===== src/rtl/io_vip_pkg.sv =====
// io_vip_pkg: shared monitor state and event types for the io edge monitor.
package io_vip_pkg;
    localparam int EVT_VALUE_MAX = 64;
    localparam int EVT_TS_MAX = 64;
    typedef enum logic [1:0] {ST_PRIME, ST_IDLE, ST_ACTIVE} mon_state_e;
    typedef struct packed {
        logic [EVT_VALUE_MAX-1:0] value;
        logic [EVT_TS_MAX-1:0]    timestamp;
    } evt_t;
endpackage


===== src/rtl/io_event_fifo.sv =====
// io_event_fifo: synchronous first-word-fall-through event FIFO with occupancy and drop report.
module io_event_fifo #(
    parameter int DW    = 8,
    parameter int DEPTH = 16
) (
    input  logic                     clk,
    input  logic                     rst,
    input  logic                     push,
    input  logic [DW-1:0]            wdata,
    output logic                     valid,
    input  logic                     ready,
    output logic [DW-1:0]            rdata,
    output logic [$clog2(DEPTH):0]   level,
    output logic                     drop
);
    localparam int AW = $clog2(DEPTH);
    localparam logic [AW:0] FULL_LEVEL = (AW+1)'(DEPTH);
    logic [DW-1:0] mem [DEPTH];
    logic [AW-1:0] wr_ptr, rd_ptr;
    logic          pop, wr, full;
    assign valid = level != '0;
    // Head is forced to zero while empty so the outputs read 0 out of reset.
    assign rdata = valid ? mem[rd_ptr] : '0;
    always_comb begin
        full = level == FULL_LEVEL;
        pop  = valid && ready;
        wr   = push && (!full || pop);
        drop = push && full && !pop;
    end
    always_ff @(posedge clk) begin
        if (rst) begin
            wr_ptr <= '0;
            rd_ptr <= '0;
            level  <= '0;
        end else begin
            if (wr) wr_ptr <= wr_ptr + AW'(1);
            if (pop) rd_ptr <= rd_ptr + AW'(1);
            level <= level + (AW+1)'(wr) - (AW+1)'(pop);
        end
    end
    always_ff @(posedge clk) begin
        if (wr) mem[wr_ptr] <= wdata;
    end
endmodule


===== src/rtl/io_edge_monitor.sv =====
// io_edge_monitor: timestamps masked changes on an IO bus and queues them as events.
module io_edge_monitor
    import io_vip_pkg::*;
#(
    parameter int WIDTH       = 1,
    parameter int DEPTH       = 16,
    parameter int TS_WIDTH    = 32,
    parameter int SYNC_STAGES = 2
) (
    input  logic                   clk,
    input  logic                   rst,
    input  logic                   enable,
    input  logic [WIDTH-1:0]       in,
    input  logic [WIDTH-1:0]       edge_mask,
    output logic                   evt_valid,
    input  logic                   evt_ready,
    output logic [WIDTH-1:0]       evt_value,
    output logic [TS_WIDTH-1:0]    evt_timestamp,
    output logic [$clog2(DEPTH):0] evt_level,
    output logic                   overflow,
    input  logic                   overflow_clr
);
    logic [WIDTH-1:0]          s, p;
    logic [TS_WIDTH-1:0]       ts;
    logic [WIDTH+TS_WIDTH-1:0] rdata;
    mon_state_e                state_q, state_d;
    logic                      push, drop;
    evt_t                      head, unused_head;
    generate
        if (SYNC_STAGES == 0) begin : g_nosync
            assign s = in;
        end else begin : g_sync
            logic [WIDTH-1:0] sq [SYNC_STAGES];
            always_ff @(posedge clk) begin
                if (rst) begin
                    sq <= '{default: '0};
                end else begin
                    sq[0] <= in;
                    for (int i = 1; i < SYNC_STAGES; i++) sq[i] <= sq[i-1];
                end
            end
            assign s = sq[SYNC_STAGES-1];
        end
    endgenerate
    // p follows s in every state so re-enabling never reports stale changes.
    always_ff @(posedge clk) begin
        if (rst) begin
            p        <= '0;
            ts       <= '0;
            state_q  <= ST_PRIME;
            overflow <= 1'b0;
        end else begin
            p        <= s;
            ts       <= ts + TS_WIDTH'(1);
            state_q  <= state_d;
            overflow <= drop || (overflow && !overflow_clr);
        end
    end
    always_comb begin
        state_d = enable ? ST_ACTIVE : ST_IDLE;
        push    = (state_q == ST_ACTIVE) && (((s ^ p) & edge_mask) != '0);
    end
    io_event_fifo #(.DW(WIDTH + TS_WIDTH), .DEPTH(DEPTH)) u_fifo (
        .clk   (clk),
        .rst   (rst),
        .push  (push),
        .wdata ({s, ts}),
        .valid (evt_valid),
        .ready (evt_ready),
        .rdata (rdata),
        .level (evt_level),
        .drop  (drop)
    );
    always_comb begin
        head = '0;
        head.value[WIDTH-1:0]        = rdata[TS_WIDTH +: WIDTH];
        head.timestamp[TS_WIDTH-1:0] = rdata[TS_WIDTH-1:0];
    end
    assign unused_head   = head;
    assign evt_value     = head.value[WIDTH-1:0];
    assign evt_timestamp = head.timestamp[TS_WIDTH-1:0];
endmodule


===== config.mk =====
export PLATFORM = ihp-sg13g2
export DESIGN_NAME = io_edge_monitor
export DESIGN_NICKNAME = d
export VERILOG_FILES = /design/src/rtl/io_vip_pkg.sv /design/src/rtl/io_event_fifo.sv /design/src/rtl/io_edge_monitor.sv
export SDC_FILE = /design/constraint.sdc
export NUM_CORES = 1
export LEC_CHECK = 0
export BUFFER_PORTS_ARGS = -buffer_cell sg13g2_buf_2
export CELL_PAD_IN_SITES_DETAIL_PLACEMENT = 1
export CELL_PAD_IN_SITES_GLOBAL_PLACEMENT = 2
export CORE_ASPECT_RATIO = 1.25
export CORE_UTILIZATION = 48
export CTS_CLUSTER_DIAMETER = 120
export CTS_CLUSTER_SIZE = 8
export DETAILED_ROUTE_END_ITERATION = 7
export GPL_TIMING_DRIVEN = 0
export PLACE_DENSITY_LB_ADDON = 0.2
export SETUP_SLACK_MARGIN = 0.05
export SLEW_MARGIN = 20
export SYNTH_ARGS = -nofsm -noshare
export SYNTH_HDL_FRONTEND = slang
export SYNTH_SLANG_ARGS = --single-unit

===== constraint.sdc =====
create_clock -name clk -period 1.7 [get_ports clk]
set_clock_uncertainty 0.1 [all_clocks]
set_input_delay 0.255 -clock clk [delete_from_list [all_inputs] [get_ports clk]]
set_output_delay 0.255 -clock clk [all_outputs]
set_load 0.05 [all_outputs]

# [Word level (Yosys, flattened, before mapping)]
# Memory sizes are Yosys's and may differ from the RTL's. A register that Yosys moved wholly into a read port is not among the register bits.
# Cells that the tools add are included.
[word_totals] regBits=51 romBits=0 word_cells=37 out_inout_bits=40 input_bits=7 latchBits=0 ramBits=528 memories=1
[memory_table] memory="u_fifo.mem" depth=16 width=33 rd=1 rd_ports_with_merged_regs=1 wr=1 line="io_event_fifo.sv:18" text="logic [DW-1:0] mem [DEPTH];"
[op_classes] eq_ne=2 order_cmp=0 multipliers=0 div_mod_pow=0 bitwise=2 addsub=5 shifts=0 muxes=6 reduce_logical=12
[op_table] operator="33-bit 2-to-1 mux" count=1
[op_table] operator="32-bit by 1-bit adder with 32-bit output, second input constant" count=1
[op_table] operator="4-bit by 1-bit adder with 4-bit output, second input constant" count=2
[op_table] operator="4-bit 2-to-1 mux" count=2
[op_table] operator="1-bit logical AND" count=6
[op_table] operator="5-bit by 1-bit adder with 5-bit output" count=1
[op_table] operator="5-bit == test, second input constant" count=1
[op_table] operator="5-bit nonzero test" count=1
[op_table] operator="5-bit by 1-bit subtractor with 5-bit output" count=1
[op_table] operator="1-bit logical NOT" count=3
[op_table] operator="2-bit == test, second input constant" count=1
[op_table] operator="1-bit logical OR" count=2
[op_table] operator="1-bit 2-to-1 mux" count=2
[op_table] operator="2-bit 2-to-1 mux" count=1
[op_table] operator="1-bit bitwise AND" count=1
[op_table] operator="1-bit XOR" count=1

# [Longest topological paths before layout]
# Gate-level depths: netlist of run 1.
[depth] depth_word=6 depth_mapped=10 mapped_depth_nobuf=5

# [Cells and area by module]
# Synthesis of run 1 repeated with hierarchy kept, for this count alone.
[unflattened] cells_unflattened=1869 area_unflattened_um2=52496.0
[by_module_without_submodules] mod="io_event_fifo" instances=1 seq_area_each_um2=26698.9 cells_each=1673 area_each_um2=49008.7
[by_module_without_submodules] mod="io_edge_monitor" instances=1 seq_area_each_um2=1861.6 cells_each=196 area_each_um2=3487.3

# [Worst setup path before layout of run 1]
# No wires, ideal clock.
[synth_path] kind="register to output" startpoint="register u_fifo.level[2]" endpoint="output evt_timestamp[10]" slack_ns=-0.221 path_buffers=3 stages_incl_launch_ff=9 arrival_time_ns=1.566 path_cell_list="dfrbpq_1 -> buf_8 -> nor4_2 -> nand2_1 -> and2_1 -> buf_2 -> buf_2 -> nand2_1 -> o21ai_1"
[synth_via] elab_chain_len=2
[synth_rtl] item="start, declared" line="io_event_fifo.sv:13" text="output logic [$clog2(DEPTH):0] level,"
[synth_rtl] item="start signal, assigned" line="io_event_fifo.sv:38" text="level <= level + (AW+1)'(wr) - (AW+1)'(pop);"
[synth_rtl] item="5-bit nonzero test" line="io_event_fifo.sv:21" text="assign valid = level != '0;"
[synth_rtl] item="net evt_valid" line="io_edge_monitor.sv:15" text="output logic evt_valid,"
[synth_rtl] item="33-bit 2-to-1 mux" line="io_event_fifo.sv:23" text="assign rdata = valid ? mem[rd_ptr] : '0;"
[synth_rtl] item="end, declared" line="io_edge_monitor.sv:18" text="output logic [TS_WIDTH-1:0] evt_timestamp,"
# The timed path passes the listed nets, and every way through them passes these cells.

==> impl_metrics.env, run 1 <==
export IMPL_outcome="finished with violations"
export IMPL_violations="fanout limit, setup timing"
export IMPL_cts_sinks=583
export IMPL_fin_nets=2928
export IMPL_top_usage_layer="Metal2"
export IMPL_track_usage_pct=12.6
export IMPL_p_sw_w=0.00653
export IMPL_crit_buf_inv=4
export IMPL_cp_start_kind="flop"
export IMPL_portBuffers=44
export IMPL_maxCapViolCount=0
export IMPL_antennaDiodeCount=0
export IMPL_syn_inst=1842
export IMPL_ys_types=36
export IMPL_finalPower_w=0.0358
export IMPL_cts_path_max_buffers=3
export IMPL_finalWirelength_um=145000
export IMPL_reg2reg_slack_ns=-0.37
export IMPL_critPathRequiredTime_ns=1.34
export IMPL_grt_util_metal4_pct=0.499
export IMPL_drc=0
export IMPL_use_metal3_pct=18.2
export IMPL_worst_slack_ns=-0.404
export IMPL_wl_per_cell_um=49.5
export IMPL_cp_max_fo=8
export IMPL_crit_path_max_incr_delay_ns=0.23
export IMPL_yosysWarnings=1
export IMPL_setup_viol=552
export IMPL_max_freq_ghz=0.475
export IMPL_cts_htree_levels=4
export IMPL_rows=95
export IMPL_nWellTaps=0
export IMPL_drive_above_1_share_pct=20.2
export IMPL_initial_utilization_pct=48.4
export IMPL_critPathTopFamily="buffers and inverters"
export IMPL_dpl_hpwl_um=89400
export IMPL_p_sw_share_pct=18.2
export IMPL_hold_start="overflow_clr"
export IMPL_cp_cell_sequence="buf_8 -> buf_4 -> buf_8 -> mux4_1 -> nor2b_1 -> a21oi_2 -> o21ai_1 -> buf_4"
export IMPL_cts_root_buffer="buf_16"
export IMPL_fin_hold_ws_ns=0.0564
export IMPL_setup_tns_ns=-105.30
export IMPL_vias=19422
export IMPL_dieWidth_um=324
export IMPL_end_kind="output port"
export IMPL_finalCritPeriodShare_pct=124
export IMPL_p_seq_share_pct=52.4
export IMPL_syn_area_um2=50200
export IMPL_ir_drop_uv=9640
export IMPL_clkPwrFrac_pct=35.7
export IMPL_ys_flop_type="dfrbpq_1"
export IMPL_final_common_cell="tiehi"
export IMPL_drtIter0Drc=1275
export IMPL_grt_pass1_vias=19064
export IMPL_cp_arrival_ns=1.75
export IMPL_cts_tree="done"
export IMPL_area_delta_synth_final_pct=39.8
export IMPL_hold_path_class="input pin to flop"
export IMPL_reg2reg_depth=15
export IMPL_min_period_ns=2.10
export IMPL_clkTransAtPathRegs_ns=0.03
export IMPL_worst_pin_slew_ns=0.338
export IMPL_clkLatencyLatePin_ns=0.34
export IMPL_crit_type="flop to output port"
export IMPL_final_max_slew_viol_count=0
export IMPL_hold_path_depth=4
export IMPL_core_um2=104000
export IMPL_overflow=0
export IMPL_post_place_ws_ns=-1.41
export IMPL_pwr_share_comb_pct=12.0
export IMPL_final_cell_mix="tiehi (583), dfrbpq_1 (572), mux2_1 (560)"
export IMPL_avgSynthCellArea_um2=27.3
export IMPL_regToRegStartpoint="u_fifo.level[3]"
export IMPL_ant_nets=0
export IMPL_numCtsBuffers=90
export IMPL_first_pass_iters=4
export IMPL_reg2reg_to="u_fifo.mem[15][26]"
export IMPL_grt_max_degree=17
export IMPL_die_h_um=397
export IMPL_seq_area_frac_synth_pct=56.8
export IMPL_drv_fanout=1
export IMPL_ys_ff_latch=583
export IMPL_intPower_w=0.0293
export IMPL_maxSlewHeadroom_pct=86.5
export IMPL_place_congestion=0.455
export IMPL_avgViaCountPerCell=6.64
export IMPL_grt_antenna_before_repair=0
export IMPL_io_pins=47
export IMPL_power_density_nw_per_um2=510
export IMPL_gr_usage_metal2_pct=33.3
export IMPL_whs_endpoint="overflow"
export IMPL_cp_slowest_cell="dfrbpq_2"
export IMPL_grt_pass1_wl_um=177000
export IMPL_leakagePower_nw=2530
export IMPL_finalHoldViolCount=0
export IMPL_rsz0062_at_grt="yes"
export IMPL_die_area_um2=129000
==> worst min-delay path, stage by stage <==
cell and delay, ns:
buf_2 0.05, inv_1 0.03, a22oi_1 0.08, nor2_1 0.04
==> power groups by stage <==
stage	Sequential, W	Combinational, W	Clock [W]
2_1_floorplan	0.0189	0.00171	0
3_3_place_gp	0.0189	0.00255	0
3_5_place_dp	0.0189	0.00277	0
4_1_cts	0.0187	0.00380	0.0126
5_1_grt	0.0187	0.00448	0.0132
6_report	0.0188	0.00429	0.0128
==> cells in the mapped netlist, types with 2 or more instances <==
cell      count  area (um2)
inv_1         9        49.0
or4_1         3        43.5
xor2_1       23         334
nor3_2        2        32.7
and2_1        5        45.4
nand2b_1      6        54.4
nor2b_1      39         354
nor4_2        4        87.1
inv_2         2        14.5
nand2_1      59         428
buf_1        87         631
nor4_1        2        21.8
o21ai_1      42         381
a22oi_1       2        21.7
nand3_1      20         181
buf_2        38         345
xnor2_1      15         218
buf_16       15         680
nor2_1       47         341
or3_1         6        76.2
a21oi_1      40         363
dfrbpq_1    583       28600
mux4_1      132        5030
a21o_1        3        38.1
nand4_1      14         152
nand3b_1      2        25.4
buf_8        48        1130
nor3_1        6        54.4
mux2_1      561       10200
buf_4        21         305
==> how the worst max path moves through the flow <==
stage / from / endpoint / depth (start not counted)
5_1_grt: flop / evt_timestamp[31] / 10
4_1_cts: flop / evt_value / 9
3_5_place_dp: flop / evt_timestamp[1] / 10
2_1_floorplan: u_fifo.level[0] / evt_timestamp[10] / 8
6_report: flop / evt_timestamp[26] / 8
3_3_place_gp: flop / evt_timestamp[31] / 7
==> state kept, by name, indices dropped and copies added, names as in the netlist, named ones only <==
name           cells
u_fifo.wr_ptr      4
ts                32
g_sync.sq          1
overflow           1
u_fifo.level       5
p                  1
state_q            2
s                  1
u_fifo.mem       528
u_fifo.rd_ptr      4
==> cells by family after synthesis <==
family,count (synthesis),share of synthesized area [%]
AOI/OAI and AO/OA,88,1.63
xor gates and xnor gates,38,1.10
buffers and inverters,220,6.28
DFF,583,56.8
muxes,693,30.3
other,1,0.0144
and+or+nand+nor,219,3.86
==> what timing repair did <==
action / in CTS / in global routing
hold buffers: 2 / 0
pin swaps: 41 / 49
hold endpoints to repair: 3 / 0
gates resized for setup: 542 / 273
setup endpoints to repair: 580 / 545
setup buffers: 76 / 129
cloned: 0 / 0
==> final cells by class <==
type                    instances  area (um2)
tie cells                     583        4230
repair buffers                412        9590
clock buffers                  97        4400
multi-input cells            1038       18800
clock inverters                 1        5.44
inverters                      11        63.5
plain buffers                 202        4570
flip-flops and latches        583       28600
fillers                      5176       33500
==> through the flow <==
stage | cells | cell area, um2 | utilization (%)
4_1_cts | 2806 | 65700 | 63.3
5_1_grt | 2927 | 70200 | 67.7
6_report | 2927 | 70200 | 67.7
2_1_floorplan | 2424 | 54600 | -
3_3_place_gp | 2468 | 55000 | 53.0
3_5_place_dp | 2634 | 56200 | 54.1
==> per-layer routing <==
| layer | wire [um] | up-vias | share of wire [%] |
|---|---|---|---|
| Metal1 | - | 8887 | - |
| Metal2 | 81200 | 9734 | 56 |
| Metal3 | 54200 | 797 | 37 |
| Metal4 | 9500 | 4 | 6.6 |
| Metal5 | 63 | - | 0.043 |
Note: power is estimated with default switching activity, not from simulation.
==> run 2: changes to the inputs <==
Settings changed: GPL_TIMING_DRIVEN 0 to unset.
==> impl_metrics.env, run 2 (synthesis gave the netlist of run 1 again) <==
export IMPL_nFillCells=5474
export IMPL_outcome="finished with violations"
export IMPL_final_common_cell="tiehi"
export IMPL_end_kind="output port"
export IMPL_die_area_um2=129000
export IMPL_avgViaCountPerCell=5.90
export IMPL_wl_per_cell_um=34.9
export IMPL_power_density_nw_per_um2=521
export IMPL_hold_start="overflow_clr"
export IMPL_setup_tns_ns=-4.40
export IMPL_worst_pin_slew_ns=0.363
export IMPL_maxCapViolCount=0
export IMPL_crit_type="flop to output port"
export IMPL_instances_no_fill=2778
export IMPL_cp_arrival_ns=1.52
export IMPL_max_freq_ghz=0.534
export IMPL_finalHoldViolCount=0
export IMPL_regToRegStartpoint="u_fifo.level[0]"
export IMPL_grt_antenna_before_repair=0
export IMPL_critPathTopFamily="buffers and inverters"
export IMPL_cpMostUsedCell="buf_16"
export IMPL_vias=16392
export IMPL_portBuffers=46
export IMPL_track_usage_pct=9.49
export IMPL_initial_utilization_pct=48.4
export IMPL_fin_hold_ws_ns=0.0786
export IMPL_drv_fanout=1
export IMPL_regMostFlops="u_fifo.mem"
export IMPL_fin_nets=2779
export IMPL_rows=95
export IMPL_finalCritPeriodShare_pct=110
export IMPL_violations="fanout limit, setup timing"
export IMPL_top_regs="u_fifo.mem (528), ts (32), u_fifo.level (5)"
export IMPL_cts_path_max_buffers=3
export IMPL_rsz0062_at_grt="yes"
export IMPL_finalPower_w=0.0340
export IMPL_grt_max_degree=17
export IMPL_hold_path_class="input pin to flop"
export IMPL_clkTransAtPathRegs_ns=0.02
export IMPL_drc=0
export IMPL_crit_path_max_incr_delay_ns=0.26
export IMPL_first_pass_iters=4
export IMPL_regArea_um2=28600
export IMPL_leakagePower_nw=2730
export IMPL_cts_htree_levels=4
export IMPL_cts_root_buffer="buf_16"
export IMPL_die_h_um=397
export IMPL_cp_max_fo=8
export IMPL_setup_viol=63
export IMPL_cp_slowest_cell="mux4_1"
export IMPL_final_util_pct=63.0
export IMPL_nWellTaps=0
export IMPL_overflow=0
export IMPL_drive_above_1_share_pct=17.4
export IMPL_multi_input_area_um2=18800
export IMPL_cp_start_kind="flop"
export IMPL_critPathRequiredTime_ns=1.34
export IMPL_drtIter0Drc=617
export IMPL_worst_slack_ns=-0.173
export IMPL_area_delta_synth_final_pct=30.1
export IMPL_dieWidth_um=324
export IMPL_grt_pass1_vias=18193
export IMPL_final_cell_mix="tiehi (583), dfrbpq_1 (575), mux2_1 (559)"
export IMPL_cts_tree="done"
export IMPL_maxSlewHeadroom_pct=85.5
export IMPL_antennaDiodeCount=0
export IMPL_min_period_ns=1.87
export IMPL_place_congestion=0.453
export IMPL_dpl_hpwl_um=68600
export IMPL_largest_reg_flops=528
export IMPL_core_um2=104000
export IMPL_cp_cell_sequence="buf_16 -> buf_16 -> buf_2 -> mux4_1 -> mux2_1 -> nand2_1 -> o21ai_1 -> buf_4"
export IMPL_clkLatencyLatePin_ns=0.33
export IMPL_finalWirelength_um=96900
export IMPL_crit_buf_inv=4
export IMPL_cts_sinks=583
export IMPL_placed_cells=2592
export IMPL_ir_drop_uv=13600
export IMPL_grt_pass1_wl_um=143000
export IMPL_final_max_slew_viol_count=0
export IMPL_ant_nets=0
export IMPL_reg2reg_slack_ns=-0.05
export IMPL_numCtsBuffers=90
export IMPL_io_pins=47
run 2: changes by cell type in the layout (fill, tap and decap cells not counted), sizes merged:
cell  before  now
buf      709  560
run 2: worst paths after layout:
kind | end | cells past startpoint
worst max-delay path | evt_timestamp[0] | 8
worst min-delay path | overflow | 4
worst max register to register | u_fifo.mem[1][8] | 10
worst min register to register | s | 1
run 2: area by class of cell:
| class | count | share of cell area (%) |
|---|---|---|
| Timing Repair Buffer | 465 | 14.3 |
| Sequential cell | 583 | 43.7 |
| Clock buffer | 97 | 6.73 |
| Inverter | 11 | 0.0971 |
| Clock inverter | 1 | 0.00833 |
| Tie cell | 583 | 6.47 |
| Multi-Input combinational cell | 1038 | 28.7 |
run 2: what timing repair did:
| action | in CTS | in global routing |
|---|---|---|
| setup buffers | 44 | 53 |
| pin swaps | 40 | 29 |
| endpoints found under the setup margin | 507 | 555 |
| hold endpoints to repair | 3 | 0 |
| hold buffers | 2 | 0 |
| gates resized for setup | 235 | 188 |
run 2: routing by layer:
layer | up-vias | GRT usage (%) | wire length [um]
Metal1 | 8542 | - | -
Metal2 | 7702 | 25.2 | 57100
Metal3 | 148 | 13.9 | 38400
Metal4 | 0 | 0.0131 | 1400
Metal5 | - | 0 | 0
run 2: stage by stage:
stage	cell area, um2	worst slack, ns
3_3_place_gp	56200	-0.247
5_1_grt	65400	-0.324
6_report	65400	-0.173
3_5_place_dp	56200	-0.271
2_1_floorplan	54600	0.0187
4_1_cts	63100	-0.246
run 2: report_power, final:
part / switching (W) / internal, W
combinational: 0.00136 / 0.00150
sequential: 0.0000498 / 0.0187
clock: 0.00415 / 0.00828
total: 0.00555 / 0.0285
run 2: worst min-delay path, cell delays in order:
cell and delay, ns:
buf_2 0.05, inv_1 0.03, a22oi_1 0.09, nor2_1 0.04
==> run 3: changes to the inputs <==
Settings changed: BUFFER_PORTS_ARGS -buffer_cell sg13g2_buf_2 to -buffer_cell sg13g2_buf_4.
==> impl_metrics.env, run 3 (synthesis gave the netlist of run 1 again) <==
export IMPL_wl_per_cell_um=35.3
export IMPL_cp_cell_sequence="buf_16 -> buf_16 -> buf_16 -> buf_4 -> mux4_1 -> mux2_1 -> nand2_1 -> o21ai_1 -> buf_4"
export IMPL_die_h_um=397
export IMPL_cp_max_fo=7
export IMPL_critPathRequiredTime_ns=1.34
export IMPL_worst_pin_slew_ns=0.276
export IMPL_rows=95
export IMPL_violations="fanout limit, setup timing"
export IMPL_end_kind="output port"
export IMPL_largest_reg_flops=528
export IMPL_fin_nets=2750
export IMPL_p_sw_w=0.00562
export IMPL_crit_type="flop to output port"
export IMPL_placed_cells=2589
export IMPL_core_um2=104000
export IMPL_finalWirelength_um=97000
export IMPL_post_place_ws_ns=-0.163
export IMPL_grt_pass1_vias=18152
export IMPL_place_congestion=0.454
export IMPL_cp_start_kind="flop"
export IMPL_final_common_cell="tiehi"
export IMPL_cts_sinks=583
export IMPL_clkTransAtPathRegs_ns=0.02
export IMPL_drive_above_1_share_pct=15.8
export IMPL_pwr_share_comb_pct=8.6
export IMPL_avgViaCountPerCell=5.95
export IMPL_clkLatencyLatePin_ns=0.33
export IMPL_hold_path_depth=4
export IMPL_cts_root_buffer="buf_16"
export IMPL_worst_slack_ns=-0.168
export IMPL_area_delta_synth_final_pct=29.2
export IMPL_maxSlewHeadroom_pct=89.0
export IMPL_drv_fanout=1
export IMPL_intPower_w=0.0286
export IMPL_track_usage_pct=9.55
export IMPL_grt_util_metal4_pct=0.0952
export IMPL_cpMostUsedCell="buf_16"
export IMPL_initial_utilization_pct=48.4
export IMPL_p_seq_share_pct=54.8
export IMPL_die_area_um2=129000
export IMPL_nWellTaps=0
export IMPL_maxCapViolCount=0
export IMPL_top_usage_layer="Metal2"
export IMPL_grt_max_degree=17
export IMPL_use_metal3_pct=14.1
export IMPL_first_pass_iters=4
export IMPL_hold_path_class="input pin to flop"
export IMPL_cp_slowest_cell="mux4_1"
export IMPL_overflow=0
export IMPL_rsz0062_at_grt="yes"
export IMPL_numCtsBuffers=90
export IMPL_reg2reg_slack_ns=-0.09
export IMPL_io_pins=47
export IMPL_leakagePower_nw=2760
export IMPL_final_max_slew_viol_count=0
export IMPL_grt_antenna_before_repair=0
export IMPL_clkPwrFrac_pct=36.5
export IMPL_setup_tns_ns=-13.59
export IMPL_cts_htree_levels=4
export IMPL_max_freq_ghz=0.535
export IMPL_portBuffers=46
export IMPL_final_cell_mix="tiehi (583), dfrbpq_1 (577), mux2_1 (560)"
export IMPL_cp_arrival_ns=1.51
export IMPL_regMostFlops="u_fifo.mem"
export IMPL_min_period_ns=1.87
export IMPL_finalHoldViolCount=0
export IMPL_instances_no_fill=2749
export IMPL_power_density_nw_per_um2=527
export IMPL_cts_path_max_buffers=3
export IMPL_fin_hold_ws_ns=0.0842
export IMPL_dpl_hpwl_um=69200
export IMPL_antennaDiodeCount=0
export IMPL_reg2reg_depth=11
export IMPL_top_regs="u_fifo.mem (528), ts (32), u_fifo.level (5)"
export IMPL_outcome="finished with violations"
export IMPL_gr_usage_metal2_pct=25.1
export IMPL_ant_nets=0
export IMPL_finalCritPeriodShare_pct=110
export IMPL_cts_tree="done"
export IMPL_crit_path_max_incr_delay_ns=0.23
export IMPL_dieWidth_um=324
export IMPL_setup_viol=264
export IMPL_vias=16369
export IMPL_drtIter0Drc=761
export IMPL_drc=0
export IMPL_p_sw_share_pct=16.4
export IMPL_ir_drop_uv=9840
export IMPL_grt_pass1_wl_um=143000
## run 3: changes by cell type in the layout (fill, tap and decap cells not counted), moves of 11 or more
| cell | previous run | this run |
|---|---|---|
| a21oi_1 | 26 | 37 |
| a21oi_2 | 14 | 3 |
| buf_1 | 157 | 142 |
| buf_2 | 52 | 30 |
| buf_4 | 58 | 69 |
| nor2b_1 | 22 | 34 |
| nor2b_2 | 18 | 6 |
## run 3: area by class of cell
class                           count  area (um2)
Clock buffer                       97        4400
Tie cell                          583        4230
Inverter                           11        63.5
Multi-Input combinational cell   1038       18600
Fill cell                        5450       38800
Sequential cell                   583       28600
Clock inverter                      1        5.44
Timing Repair Buffer              436        9020
## run 3: stage by stage
step / total power, W / util (%) / cell area (um2)
after floorplan: 0.0206 / - / 54600
after global placement: 0.0214 / 54.5 / 56600
after detailed placement: 0.0214 / 54.5 / 56600
after CTS: 0.0342 / 60.1 / 62400
after global routing: 0.0349 / 62.6 / 64900
final: 0.0342 / 62.6 / 64900
## run 3: layer usage
layer,vias to the layer above,routed length [um],share of wire [%]
Metal5,-,0,0
Metal4,0,897,0.93
Metal3,125,39100,40
Metal2,7754,57000,59
Metal1,8490,-,-
## run 3: repair_timing
item                                    in CTS  in global routing
endpoints found under the setup margin     283                574
resized for setup                          132                186
endpoints found under the hold margin        7                  0
hold buffers                                 3                  0
pin swaps                                   24                 13
setup buffers                               25                 44
## run 3: path summary, 6_finish.rpt
check / end / startpoint
worst max-delay path: evt_timestamp[18] / flop
worst min-delay path: overflow / overflow_clr
worst max register to register: u_fifo.mem[15][11] / u_fifo.level[3]
worst min register to register: s / g_sync.sq[1]
## run 3: power groups by stage
stage / sequential, W / combinational (W) / clock, W
5_1_grt: 0.0187 / 0.00313 / 0.0131
4_1_cts: 0.0187 / 0.00285 / 0.0126
2_1_floorplan: 0.0189 / 0.00171 / 0
3_3_place_gp: 0.0189 / 0.00246 / 0
3_5_place_dp: 0.0189 / 0.00248 / 0
6_report: 0.0187 / 0.00295 / 0.0125
## run 3: critical path, delay by kind of cell (launching register included)
family | cells | cell delay, ns
muxes | 2 | 0.35
DFF | 1 | 0.21
and+or+nand+nor | 1 | 0.05
buffers and inverters | 5 | 0.47
AOI/OAI and AO/OA | 1 | 0.08
